==> config.mk <==
export PLATFORM = asap7
export DESIGN_NAME = mem_b_arbiter
export DESIGN_NICKNAME = d
export VERILOG_FILES = /design/src/rtl/mem_b_arbiter.sv
export SDC_FILE = /design/constraint.sdc
export NUM_CORES = 1
export LEC_CHECK = 0
export BUFFER_PORTS_ARGS = -buffer_cell BUFx3_ASAP7_75t_R
export CAP_MARGIN = 20
export CORE_UTILIZATION = 35
export CORNER = TC
export DETAILED_ROUTE_END_ITERATION = 7
export PLACE_DENSITY_LB_ADDON = 0.08
export SLEW_MARGIN = 40
export SYNTH_ARGS = -nofsm -noshare
export SYNTH_HDL_FRONTEND = slang
export SYNTH_SLANG_ARGS = --single-unit
export TNS_END_PERCENT = 5
==> constraint.sdc <==
# times in ps, capacitances in fF
create_clock -name clk -period 360 [get_ports clk]
set_input_delay 36 -clock clk [delete_from_list [all_inputs] [get_ports clk]]
set_output_delay 36 -clock clk [all_outputs]
set_load 3 [all_outputs]
==> src/rtl/mem_b_arbiter.sv <==
// mem_b_arbiter: shares block-RAM port B between the VGA reader (client 0),
// the SNES poller (client 1) and the debug loader (client 2).
// Client 0 has fixed priority. Clients 1 and 2 alternate between themselves and
// override client 0 once they have waited MAX_WAIT cycles. A client can lock the
// port to get back-to-back grants.
module mem_b_arbiter #(
    parameter int ADDR_WIDTH = 12,
    parameter int MAX_WAIT   = 8
) (
    input  logic                  clk,
    input  logic                  reset,
    input  logic [2:0]            req,
    input  logic [2:0]            we,
    input  logic [2:0]            lock,
    input  logic [ADDR_WIDTH-1:0] addr0,
    input  logic [ADDR_WIDTH-1:0] addr1,
    input  logic [ADDR_WIDTH-1:0] addr2,
    input  logic [15:0]           wdata0,
    input  logic [15:0]           wdata1,
    input  logic [15:0]           wdata2,
    output logic [2:0]            gnt,
    output logic [2:0]            rvalid,
    output logic [15:0]           rdata,
    output logic [ADDR_WIDTH-1:0] mem_addr_b,
    output logic [15:0]           mem_data_b,
    output logic                  mem_w_en_b,
    input  logic [15:0]           mem_q_b
);

    localparam logic [3:0] WAIT_MAX = 4'(MAX_WAIT);

    logic [3:0] r_wait1;
    logic [3:0] r_wait2;
    logic       r_rr;
    logic       r_lock_valid;
    logic [1:0] r_lock_owner;
    logic [2:0] r_rvalid;

    logic [2:0] w_gnt;
    logic       w_owner_req;
    logic       w_starve1;
    logic       w_starve2;

    assign w_starve1 = req[1] && (r_wait1 == WAIT_MAX);
    assign w_starve2 = req[2] && (r_wait2 == WAIT_MAX);

    // Is the current lock owner still requesting?
    always_comb begin
        w_owner_req = 1'b0;
        case (r_lock_owner)
            2'd0:    w_owner_req = req[0];
            2'd1:    w_owner_req = req[1];
            2'd2:    w_owner_req = req[2];
            default: w_owner_req = 1'b0;
        endcase
    end

    // Grant selection: lock, then starvation override, then client 0, then round-robin 1/2.
    always_comb begin
        w_gnt = 3'b000;
        if (!reset) begin
            w_gnt = 3'b000;
        end else if (r_lock_valid && w_owner_req) begin
            case (r_lock_owner)
                2'd0:    w_gnt = 3'b001;
                2'd1:    w_gnt = 3'b010;
                2'd2:    w_gnt = 3'b100;
                default: w_gnt = 3'b000;
            endcase
        end else if (w_starve1 && w_starve2) begin
            w_gnt = r_rr ? 3'b100 : 3'b010;
        end else if (w_starve1) begin
            w_gnt = 3'b010;
        end else if (w_starve2) begin
            w_gnt = 3'b100;
        end else if (req[0]) begin
            w_gnt = 3'b001;
        end else if (req[1] && req[2]) begin
            w_gnt = r_rr ? 3'b100 : 3'b010;
        end else if (req[1]) begin
            w_gnt = 3'b010;
        end else if (req[2]) begin
            w_gnt = 3'b100;
        end
    end

    // Route the granted client's address and data onto port B (zero when idle).
    always_comb begin
        mem_addr_b = '0;
        mem_data_b = 16'h0000;
        case (w_gnt)
            3'b001: begin mem_addr_b = addr0; mem_data_b = wdata0; end
            3'b010: begin mem_addr_b = addr1; mem_data_b = wdata1; end
            3'b100: begin mem_addr_b = addr2; mem_data_b = wdata2; end
            default: begin mem_addr_b = '0; mem_data_b = 16'h0000; end
        endcase
    end

    assign gnt        = w_gnt;
    assign mem_w_en_b = |(w_gnt & we);
    assign rvalid     = r_rvalid;
    assign rdata      = mem_q_b;

    // Read-valid flags and round-robin pointer follow the grant of this cycle.
    always_ff @(posedge clk) begin
        if (!reset) begin
            r_rvalid <= 3'b000;
            r_rr     <= 1'b0;
        end else begin
            r_rvalid <= w_gnt & ~we;
            if (w_gnt[1]) begin
                r_rr <= 1'b1;
            end else if (w_gnt[2]) begin
                r_rr <= 1'b0;
            end
        end
    end

    // Wait counters: count cycles spent requesting without a grant, saturating.
    always_ff @(posedge clk) begin
        if (!reset) begin
            r_wait1 <= 4'd0;
            r_wait2 <= 4'd0;
        end else begin
            if (w_gnt[1] || !req[1]) begin
                r_wait1 <= 4'd0;
            end else if (r_wait1 != WAIT_MAX) begin
                r_wait1 <= r_wait1 + 4'd1;
            end
            if (w_gnt[2] || !req[2]) begin
                r_wait2 <= 4'd0;
            end else if (r_wait2 != WAIT_MAX) begin
                r_wait2 <= r_wait2 + 4'd1;
            end
        end
    end

    // Lock tracking: any grant re-evaluates the lock from that client's lock bit;
    // an owner that drops its request releases the port.
    always_ff @(posedge clk) begin
        if (!reset) begin
            r_lock_valid <= 1'b0;
            r_lock_owner <= 2'd0;
        end else if (|w_gnt) begin
            r_lock_valid <= |(w_gnt & lock);
            r_lock_owner <= w_gnt[2] ? 2'd2 : (w_gnt[1] ? 2'd1 : 2'd0);
        end else if (r_lock_valid && !w_owner_req) begin
            r_lock_valid <= 1'b0;
        end
    end

endmodule

### Word-level counts from Yosys, hierarchy flattened

Cells that the tools add are included.

| storage, ports and cells | value |
|---|---|
| input port bits | 111 |
| word-level logic and storage cells | 61 |
| output and inout port bits | 51 |
| register bits | 15 |

| operators by class | value |
|---|---|
| muxes and demuxes | 20 |
| bitwise operators | 5 |
| reductions and logical operators | 19 |
| equal/unequal tests | 9 |
| $add $sub $neg | 2 |

Operators with widths:

| kind | number |
|---|---|
| $pmux 16 s3 | 1 |
| $pmux 12 s3 | 1 |
| $mux 3 | 10 |
| $and 3x3->3 | 3 |
| $pmux 3 s3 | 1 |
| $reduce_or 3->1 | 3 |
| $add 4x1->4 const B | 2 |
| $eq 4x4->1 const B | 2 |
| $ne 4x4->1 const B | 2 |
| $logic_and 1x1->1 | 6 |
| $mux 1 | 5 |
| $reduce_bool 2->1 | 2 |
| $reduce_or 2->1 | 2 |
| $eq 3x1->1 const B | 1 |
| $eq 3x2->1 const B | 1 |
| $eq 3x3->1 const B | 1 |
| $logic_not 1->1 | 3 |
| $not 3->3 | 1 |
| $pmux 1 s3 | 1 |
| $eq 2x1->1 const B | 1 |
| $eq 2x2->1 const B | 1 |
| $logic_not 2->1 | 1 |
| $logic_or 1x1->1 | 2 |
| $mux 2 | 1 |
| $not 1->1 | 1 |

### Logic depth before layout (Yosys ltp)

Gate-level depths: netlist (run 1).

| logic depth | value |
|---|---|
| depth after elaboration | 12 |
| depth in mapped cells | 8 |
| gate-level depth less buffers | 6 |

### Least setup slack after synthesis (run 1)

No wires, ideal clock.

| timing path | value |
|---|---|
| kind | register to output |
| from | reg r_wait2[1] |
| to | out mem_addr_b[0] |
| stages on the path, launching flop included | 8 |
| slack | 41.1 ps |
| arrival | 282.9 ps |
| required time | 324.0 ps |
| path through | DFFHQNx1 NAND2x1 OR3x2 OA22x2 OAI21x1 INVx4 BUFx6f AO222x2 |

| between the ends | value |
|---|---|
| word-level cells in the longest chain between the ends | 9 |

Ends and longest elaborated chain:

| what | RTL line | text |
|---|---|---|
| start: declaration | 33 | `logic [3:0] r_wait2;` |
| start signal: assignment | 133 | `r_wait2 <= r_wait2 + 4'd1;` |
| $eq 4x4->1 * | 45 | `assign w_starve2 = req[2] && (r_wait2 == WAIT_MAX);` |
| $logic_and 1x1->1 * | 45 |  |
| $mux 3 | 74 | `end else if (w_starve2) begin` |
| $mux 3 | 72 | `end else if (w_starve1) begin` |
| $mux 3 * | 70 | `end else if (w_starve1 && w_starve2) begin` |
| $mux 3 * | 63 | `end else if (r_lock_valid && w_owner_req) begin` |
| $mux 3 * | 61 | `if (!reset) begin` |
| named net gnt[1] | 21 | `output logic [2:0] gnt,` |
| $eq 3x3->1, or another cell as far along | 91 | `case (w_gnt)` |
| $pmux 12 s3 * | 91 |  |
| end: declaration | 24 | `output logic [ADDR_WIDTH-1:0] mem_addr_b,` |

Mark *: on every way through the listed nets, which the timed path passes. The rest lies on a longest branch.

### Worst setup path after layout (run 1)

| timing path | value |
|---|---|
| from | reg r_wait1[2] |
| to | out mem_data_b[1] |

| between the ends | value |
|---|---|
| word-level cells in the longest chain between the ends | 8 |

Ends and longest elaborated chain:

| what | RTL line | text |
|---|---|---|
| start: declaration | 32 | `logic [3:0] r_wait1;` |
| start signal: assignment | 128 | `r_wait1 <= r_wait1 + 4'd1;` |
| $eq 4x4->1 * | 44 | `assign w_starve1 = req[1] && (r_wait1 == WAIT_MAX);` |
| $logic_and 1x1->1 * | 44 |  |
| $mux 3 or $logic_and 1x1->1 (tied branches) | 72, 70 |  |
| $mux 3 * | 70 |  |
| $mux 3 * | 63 |  |
| $mux 3 * | 61 |  |
| $eq 3x3->1, or another cell as far along | 91 |  |
| $pmux 16 s3 * | 91 |  |
| end: declaration | 25 | `output logic [15:0] mem_data_b,` |

Every way passes the cells marked *; elsewhere a longest branch is shown, timed or not.

==> results of run 1 <==
-- final cells by class --
class | instances | area [um^2]
Clock buffer | 4 | 0.656
Timing Repair inverter | 3 | 0.233
Tap cell | 62 | 1.81
Fill cell | 402 | 31.7
Inverter | 14 | 0.671
Sequential cell | 15 | 4.37
Multi-Input combinational cell | 153 | 17.7
Timing Repair Buffer | 154 | 13.9
-- final timing paths --
path / to / startpoint / depth (start not counted) / slack, ps
hold reg to reg: r_wait1[0]$_SDFFE_PP0P_ / r_wait1[0]$_SDFFE_PP0P_ / 1 / 68
setup reg to reg: r_lock_valid$_SDFFE_PN0P_ / r_wait1[2]$_SDFFE_PP0P_ / 8 / 77
hold / removal: rvalid[0]$_SDFF_PN0_ / we[0] / 3 / 3
setup / recovery: mem_data_b[1] / r_wait1[2]$_SDFFE_PP0P_ / 8 / -0.4
-- timing repair --
| action | 4_1_cts | 5_1_grt |
|---|---|---|
| setup endpoints to repair | 29 | 29 |
| cloned | 3 | 0 |
| resized for setup | 6 | 4 |
| hold endpoints to repair | 1 | 0 |
| setup buffers | 12 | 3 |
| hold buffers | 1 | 0 |
| pin swaps | 4 | 2 |
-- metal layers --
layer,vias to the layer above,part of all wire (%)
M1,1041,-
M2,1359,35
M3,188,43
M4,103,11
M5,2,9.9
M6,0,0
M7,-,0
-- registers in the layout, summed over array words and instances (netlist names) --
name,flops
r_lock_owner,2
rvalid,3
r_wait1,4
r_wait2,4
r_lock_valid,1
r_rr,1
-- stage by stage --
stage,std cells,utilization (%)
3_3_place_gp,382,51.6
6_report,405,55.4
5_1_grt,405,55.4
4_1_cts,402,54.7
2_1_floorplan,217,-
3_5_place_dp,382,51.6
-- kinds of logic (layout without fill, tap and decap cells) --
kind of cell,count (synthesis),count (layout),synth area share [%]
DFF,15,15,17.2
buffers and inverters,49,175,13.8
AOI/OAI and AO/OA,52,52,30.8
and+or+nand+nor,97,97,35.6
xor gates and xnor gates,4,4,2.53
-- worst max-delay path, stage by stage (launching register included) --
cell      delay (ps)
DFFHQNx1          65
BUFx3             26
AND5x1            30
OA22x2            32
OAI21x1           15
BUFx6f            25
INVx3             15
AO222x2           45
BUFx3             22
-- cells in the final DEF, fill, tap and decap left out, types with 2 or more instances in the layout --
master and count:
OA21x2 4, INVx3 2, AND3x1 3, AOI21x1 3, BUFx6f 2, AND2x2 66, INVx1 12, AND5x1 4
XOR2x2 3, OR3x1 3, NOR3x1 2, OAI21x1 4, BUFx2 4, AND4x1 2, BUFx3 149, INVx4 2
DFFHQNx1 15, NAND2x1 7, AO21x1 5, AO222x2 30, AND4x2 5
-- report_power, final --
group	internal, mW	total [mW]	switching, mW
clock network	0.0361	0.0551	0.0190
logic	0.0730	0.125	0.0519
registers	0.0528	0.0547	0.00184
==> impl_metrics.toml, run 1 <==
[outcome]
status = "complete, but fails checks"
violations = "setup timing"

[sta]
period_needed_ps = 360
worst_pin_slew_ps = 79.1
maxSlewViolCount = 0
fin_ws_ps = -0.423
setup-violations-final = 5
fin_hold_ws_ps = 3.16
finalSetupTns_ps = -1.26
rsz0062_at_grt = "true"
clock.fmax_ghz = 2.77
fin_skew_ps = 4.10
hold_viol_final = 0
fin_crit_sh_pct = 100
max_slew_margin_pct = 75.3

[floorplan]
die_h_um = 10.5
die_area_um2 = 111
die_w_um = 10.5
coreArea_um2 = 71.0
rows = 31
io_pins = 162
initial_core_util_pct = 35.8

[drt]
ant_nets = 0
wl_um = 817
m4_length_um = 93
drt-m2-wl_um = 289
vias = 2693
viasPerCell = 6.65
wl_per_cell_um = 2.02
dr.pass1.iters = 2
first_iter_violations = 65
wl_m3_um = 352
route.detailed.drc = 0

[worst_setup_path]
cp.required_ps = 324
critPathKind = "flip-flop to primary output"
worst_ep_arrival_time_ps = 324
cp_max_fo = 7
start_kind = "flip-flop"
crit_path_end_kind = "primary output"

[yosys]
synth_top_area_cell = "AND2x2"
yosysSeqAreaShare_pct = 17.2
netlist_area_um2 = 25.4
yosysWarnings = 1
synth_flop_cell = "DFFHQNx1"
yosysTopAreaCellShare_pct = 22.7
synthDistinctLibCells = 29
synthCells = 217
async_reset_ff_share_pct = 0
synth.most_common_cell = "AND2x2"
synth_seq_cells = 15
ys_top_cells_by_area = "AND2x2 (23%), AO222x2 (21%), DFFHQNx1 (17%), BUFx2 (8.9%), NAND2x1 (2.4%)"
syn_area_per_cell_um2 = 0.117
syn_nets = 328
yosys-top-cells-count = "AND2x2 (66), BUFx2 (31), AO222x2 (30), DFFHQNx1 (15), INVx1 (13)"

[placed_design]
dp_slack_ps = 32.2
place_congestion = 0.536
hpwl_um = 610
placed_cell_area_um2 = 36.6
portBuffers = 129

[clock_network]
clockBufferDepth = 2
cts_root_buf = "BUFx2"
clock_sinks = 15
cts_tree = "built"
clk_latency_ps = 46
clk_pin_slew_ps = 33
numCtsBuffers = 3
h-tree-depth = 1

[global_routing]
grt_max_degree = 65
m4_usage_pct = 3.67
grt-busiest-layer = "M2"
grtUsagem3_pct = 16.2
m2_usage_pct = 18.5
first_global_vias = 2518
grtUsageTotal_pct = 8.84
grt_first_pass_wirelength_um = 1260
gr-total-overflow = 0

[power]
vdd.ir_drop.worst_mv = 2.25
cellPowerDensity_mw_per_mm2 = 5970
leakagePower_nw = 40.8
power.total_uw = 235

[finish]
diodes = 0
layout.nets = 455
syn2layout_area_growth_pct = 54.9
drive_above_1_share_pct = 81.6
final_area_um2 = 39.3

[job]
maxCapViolations = 0

[min_path]
hold_class = "primary input to flip-flop"
(Power assumes the default switching activity.)
==> inputs of run 2 (changes only) <==
--- a/config.mk
+++ b/config.mk
@@ -7,6 +7,7 @@
 export LEC_CHECK = 0
 export BUFFER_PORTS_ARGS = -buffer_cell BUFx3_ASAP7_75t_R
 export CAP_MARGIN = 20
+export CORE_MARGIN = 0.5
 export CORE_UTILIZATION = 35
 export CORNER = TC
 export DETAILED_ROUTE_END_ITERATION = 7
==> impl_metrics.toml, run 2 (synthesis gave the netlist of run 1 again) <==
[floorplan]
io_pins = 162
rows = 31
die_area_um2 = 90.6
die_h_um = 9.52
coreArea_um2 = 70.5
initial_core_util_pct = 36.0
die_w_um = 9.52

[sta]
fin_hold_ws_ps = 8.96
hold_viol_final = 0
worst_pin_slew_ps = 95.2
max_slew_margin_pct = 70.2
period_needed_ps = 355
fin_crit_sh_pct = 98.5
clock.fmax_ghz = 2.82
fin_ws_ps = 5.32
maxSlewViolCount = 0
fin_skew_ps = 3.32
rsz0062_at_grt = "true"
setup-violations-final = 0

[finish]
area.sequential_um2 = 4.37
drive_above_1_share_pct = 81.8
syn2layout_area_growth_pct = 58.7
diodes = 0
layout.nets = 453
multi_input_area_um2 = 17.9
final_area_um2 = 40.3
finalNonFillerCells = 403
layout_commonest_cell = "BUFx3"
fillers = 386
final_cell_mix = "BUFx3 (119), AND2x2 (66), AO222x2 (30), BUFx6f (30), DFFHQNx1 (15)"

[placed_design]
place_congestion = 0.525
dp_cells = 382
hpwl_um = 521
placed_cell_area_um2 = 36.5
dp_slack_ps = 30.7
portBuffers = 129

[global_routing]
first_global_vias = 2394
gr-total-overflow = 0
grt_first_pass_wirelength_um = 1090
grtUsageTotal_pct = 9.38
grt_max_degree = 77

[clock_network]
clockBufferDepth = 2
cts_root_buf = "BUFx2"
clk_latency_ps = 44
h-tree-depth = 1
clk_pin_slew_ps = 27
clock_sinks = 15
numCtsBuffers = 3
cts_tree = "built"

[drt]
wl_um = 744
ant_nets = 0
dr.pass1.iters = 2
drt-m2-wl_um = 258
m4_length_um = 111
wl_m3_um = 321
first_iter_violations = 27
viasPerCell = 6.48
route.detailed.drc = 0
wl_per_cell_um = 1.85
vias = 2611

[job]
maxCapViolations = 0

[worst_setup_path]
start_kind = "flip-flop"
cp_slowest_cell = "DFFHQNx1"
slowest_delay_ps = 75
critPathKind = "flip-flop to primary output"
cp_max_fo = 13
worst_ep_arrival_time_ps = 319
cp.required_ps = 324
path_cells = "AO21x1 -> NAND2x1 -> AO21x2 -> AO21x2 -> BUFx6f -> AO222x2 -> BUFx6f"
crit_path_end_kind = "primary output"

[power]
power.total_uw = 218
vdd.ir_drop.worst_mv = 1.39
cellPowerDensity_mw_per_mm2 = 5410
leakagePower_nw = 42.6

[outcome]
status = "completed"

[min_path]
hold_class = "primary input to flip-flop"
run 2: path summary, 6_finish.rpt:
check        cells after the start  slack (ps)                          from                 endpoint
max                              7           5  r_lock_owner[1]$_SDFFE_PN0P_            mem_data_b[6]
min                              3           9                         we[2]     rvalid[2]$_SDFF_PN0_
max reg2reg                      7          84             r_rr$_SDFFE_PN0P_  r_wait1[0]$_SDFFE_PP0P_
min reg2reg                      2          90       r_wait2[3]$_SDFFE_PP0P_  r_wait2[0]$_SDFFE_PP0P_
run 2: metrics by stage:
step                TNS (ps)  utilization [%]
CTS                        0             54.1
global placement           0             51.8
global route            -115             57.1
detailed placement         0             51.8
floorplan                  0                -
finish                     0             57.1
run 2: critical path, delay by kind of cell, from the launching register on:
kind            cells  cell delay [ps]
buf+inv             2               45
compound gates      4              139
simple gates        1               13
flops               1               75
run 2: layer usage:
| metal | vias to the layer above | track usage [%] | part of all wire [%] |
|---|---|---|---|
| M1 | 1037 | - | - |
| M2 | 1272 | 22.0 | 35 |
| M3 | 191 | 17.4 | 43 |
| M4 | 103 | 3.18 | 15 |
| M5 | 6 | 3.16 | 7.0 |
| M6 | 2 | 0.153 | 0 |
| M7 | - | 0 | 0 |
run 2: what timing repair did:
action	in CTS	in global routing
hold endpoints to repair	1	0
pin swaps	4	16
endpoints found under the setup margin	29	29
resized for setup	4	37
gates cloned	3	2
setup buffers	11	0
hold buffers	1	0
run 2: layout make-up:
type	count	area share, %
Timing Repair Buffer	151	37.2
Clock buffer	4	0.724
Multi-Input combinational cell	153	44.4
Tap cell	62	4.49
Timing Repair inverter	4	0.724
Inverter	14	1.63
Sequential cell	15	10.9
run 2: power by group:
group,total (mW),internal [mW],switching [mW]
registers,0.0551,0.0529,0.00222
clock network,0.0272,0.0113,0.0159
logic,0.136,0.0818,0.0538
==> inputs of run 3 (changes only) <==
--- a/config.mk
+++ b/config.mk
@@ -11,6 +11,7 @@
 export CORE_UTILIZATION = 35
 export CORNER = TC
 export DETAILED_ROUTE_END_ITERATION = 7
+export GPL_TIMING_DRIVEN = 0
 export PLACE_DENSITY_LB_ADDON = 0.08
 export SLEW_MARGIN = 40
 export SYNTH_ARGS = -nofsm -noshare
==> impl_metrics.toml, run 3 (synthesis gave the netlist of run 1 again) <==
[outcome]
status = "completed"

[power]
pwr-share-clk_pct = 15.4
internal-power_uw = 164
vdd.ir_drop.worst_mv = 1.34
seqPwrFrac_pct = 22.7
power_frac_comb_pct = 61.9
cellPowerDensity_mw_per_mm2 = 5500
p_switching_uw = 76.7
leakagePower_nw = 47.2
power.total_uw = 241
switching_share_pct = 31.8

[sta]
period_needed_ps = 359
fin_hold_ws_ps = 5.93
fin_crit_sh_pct = 99.8
fin_ws_ps = 0.626
clock.fmax_ghz = 2.78
maxSlewViolCount = 0
rsz0062_at_grt = "true"
max_slew_margin_pct = 83.3
fin_skew_ps = 3.96
hold_viol_final = 0
worst_pin_slew_ps = 53.3
setup-violations-final = 0
finalSetupTns_ps = 0

[drt]
vias = 2782
dr.pass1.iters = 4
ant_nets = 0
wl_per_cell_um = 1.71
wl_um = 760
route.detailed.drc = 0
viasPerCell = 6.27
first_iter_violations = 82

[global_routing]
grt_max_degree = 11
m4_usage_pct = 3.92
grtUsagem3_pct = 18.8
first_global_vias = 2682
grt_first_pass_wirelength_um = 1160
grt-busiest-layer = "M2"
m2_usage_pct = 21.5
gr-total-overflow = 0
grtUsageTotal_pct = 9.83

[floorplan]
die_area_um2 = 90.6
initial_core_util_pct = 36.0
die_w_um = 9.52
die_h_um = 9.52
coreArea_um2 = 70.5
io_pins = 162
rows = 31

[job]
maxCapViolations = 0

[finish]
finalNonFillerCells = 444
syn2layout_area_growth_pct = 72.6
layout_commonest_cell = "BUFx3"
final_cell_mix = "BUFx3 (136), AND2x2 (66), BUFx6f (35)"
layout.nets = 494
fillers = 394
diodes = 0
drive_above_1_share_pct = 83.8

[worst_setup_path]
start_kind = "flip-flop"
r2r_end = "r_lock_owner[1]$_SDFFE_PN0P_"
crit_path_end = "mem_addr_b[0]"
crit_path_start = "r_lock_owner[1]$_SDFFE_PN0P_"
cp_max_fo = 10
reg2reg_slack_ps = 104
crit_path_end_kind = "primary output"
critPathKind = "flip-flop to primary output"
cp.required_ps = 324
rr_worst_depth = 6
r2r-start = "r_lock_owner[1]$_SDFFE_PN0P_"
worst_ep_arrival_time_ps = 323

[placed_design]
place_congestion = 0.541
dp_slack_ps = 7.51
hpwl_um = 591
dp_cells = 423
portBuffers = 144

[clock_network]
cts_root_buf = "BUFx2"
h-tree-depth = 1
clk_pin_slew_ps = 30
numCtsBuffers = 3
clock_sinks = 15
clk_latency_ps = 45
clockBufferDepth = 2
cts_tree = "built"

[min_path]
hold_class = "primary input to flip-flop"
[run 3: cell types whose count changed in the layout (fill, tap and decap cells not counted), sizes merged]
| cell | delta |
|---|---|
| BUF | +45 |
| INV | -4 |
[run 3: timing repair]
item	CTS	global route
cloned	0	0
hold buffers	1	0
pin swaps	6	23
setup buffers	13	3
gates resized for setup	14	31
endpoints found under the setup margin	32	28
hold endpoints to repair	1	0
[run 3: worst min path at each step]
| stage | from | end | slack (ps) | depth (start not counted) |
|---|---|---|---|---|
| 3_5_place_dp | we[1] | rvalid[1]$_SDFF_PN0_ | 51 | 2 |
| 2_1_floorplan | we[1] | rvalid[1]$_SDFF_PN0_ | 33 | 1 |
| 4_1_cts | req[2] | r_wait2[1]$_SDFFE_PP0P_ | 5 | 2 |
| 3_3_place_gp | we[1] | rvalid[1]$_SDFF_PN0_ | 51 | 2 |
| 6_report | req[2] | r_wait2[1]$_SDFFE_PP0P_ | 6 | 2 |
| 5_1_grt | req[2] | r_wait2[1]$_SDFFE_PP0P_ | 3 | 2 |
[run 3: per-layer routing]
metal  routed length [um]  up-vias
M3                    333      220
M7                      0        -
M5                     58        0
M2                    254     1347
M6                      0        0
M4                    113       96
M1                      -     1119
[run 3: critical path: stages, from the launching register on]
cell and delay (ps):
DFFHQNx1 75, AO21x1 26, NAND2x1 13, AO21x2 35, AO21x2 38, BUFx6f 26, AO222x2 43, BUFx6f 20
[run 3: area by class of cell]
cell class	count	area [um^2]	share of cell area, %
Tap cell	62	1.81	4.13
Timing Repair Buffer	161	15.7	35.8
Clock buffer	4	0.423	0.965
Inverter	14	0.656	1.50
Sequential cell	15	4.39	10.0
Multi-Input combinational cell	153	17.7	40.4
Buffer	35	3.12	7.12
[run 3: per-stage QoR]
| step | utilization, % | cell area [um^2] |
|---|---|---|
| 4_1_cts | 59.1 | 41.7 |
| 2_1_floorplan | - | 25.4 |
| 5_1_grt | 62.1 | 43.8 |
| 3_5_place_dp | 56.4 | 39.8 |
| 3_3_place_gp | 56.4 | 39.8 |
| 6_report | 62.1 | 43.8 |
[run 3: power groups by stage]
stage / clock network (mW) / registers (mW) / logic (mW)
after global routing: 0.0391 / 0.0548 / 0.154
final: 0.0372 / 0.0547 / 0.149
after floorplan: 0 / 0.0573 / 0.0766
after detailed placement: 0 / 0.0576 / 0.128
after CTS: 0.0376 / 0.0546 / 0.136
after global placement: 0 / 0.0576 / 0.128
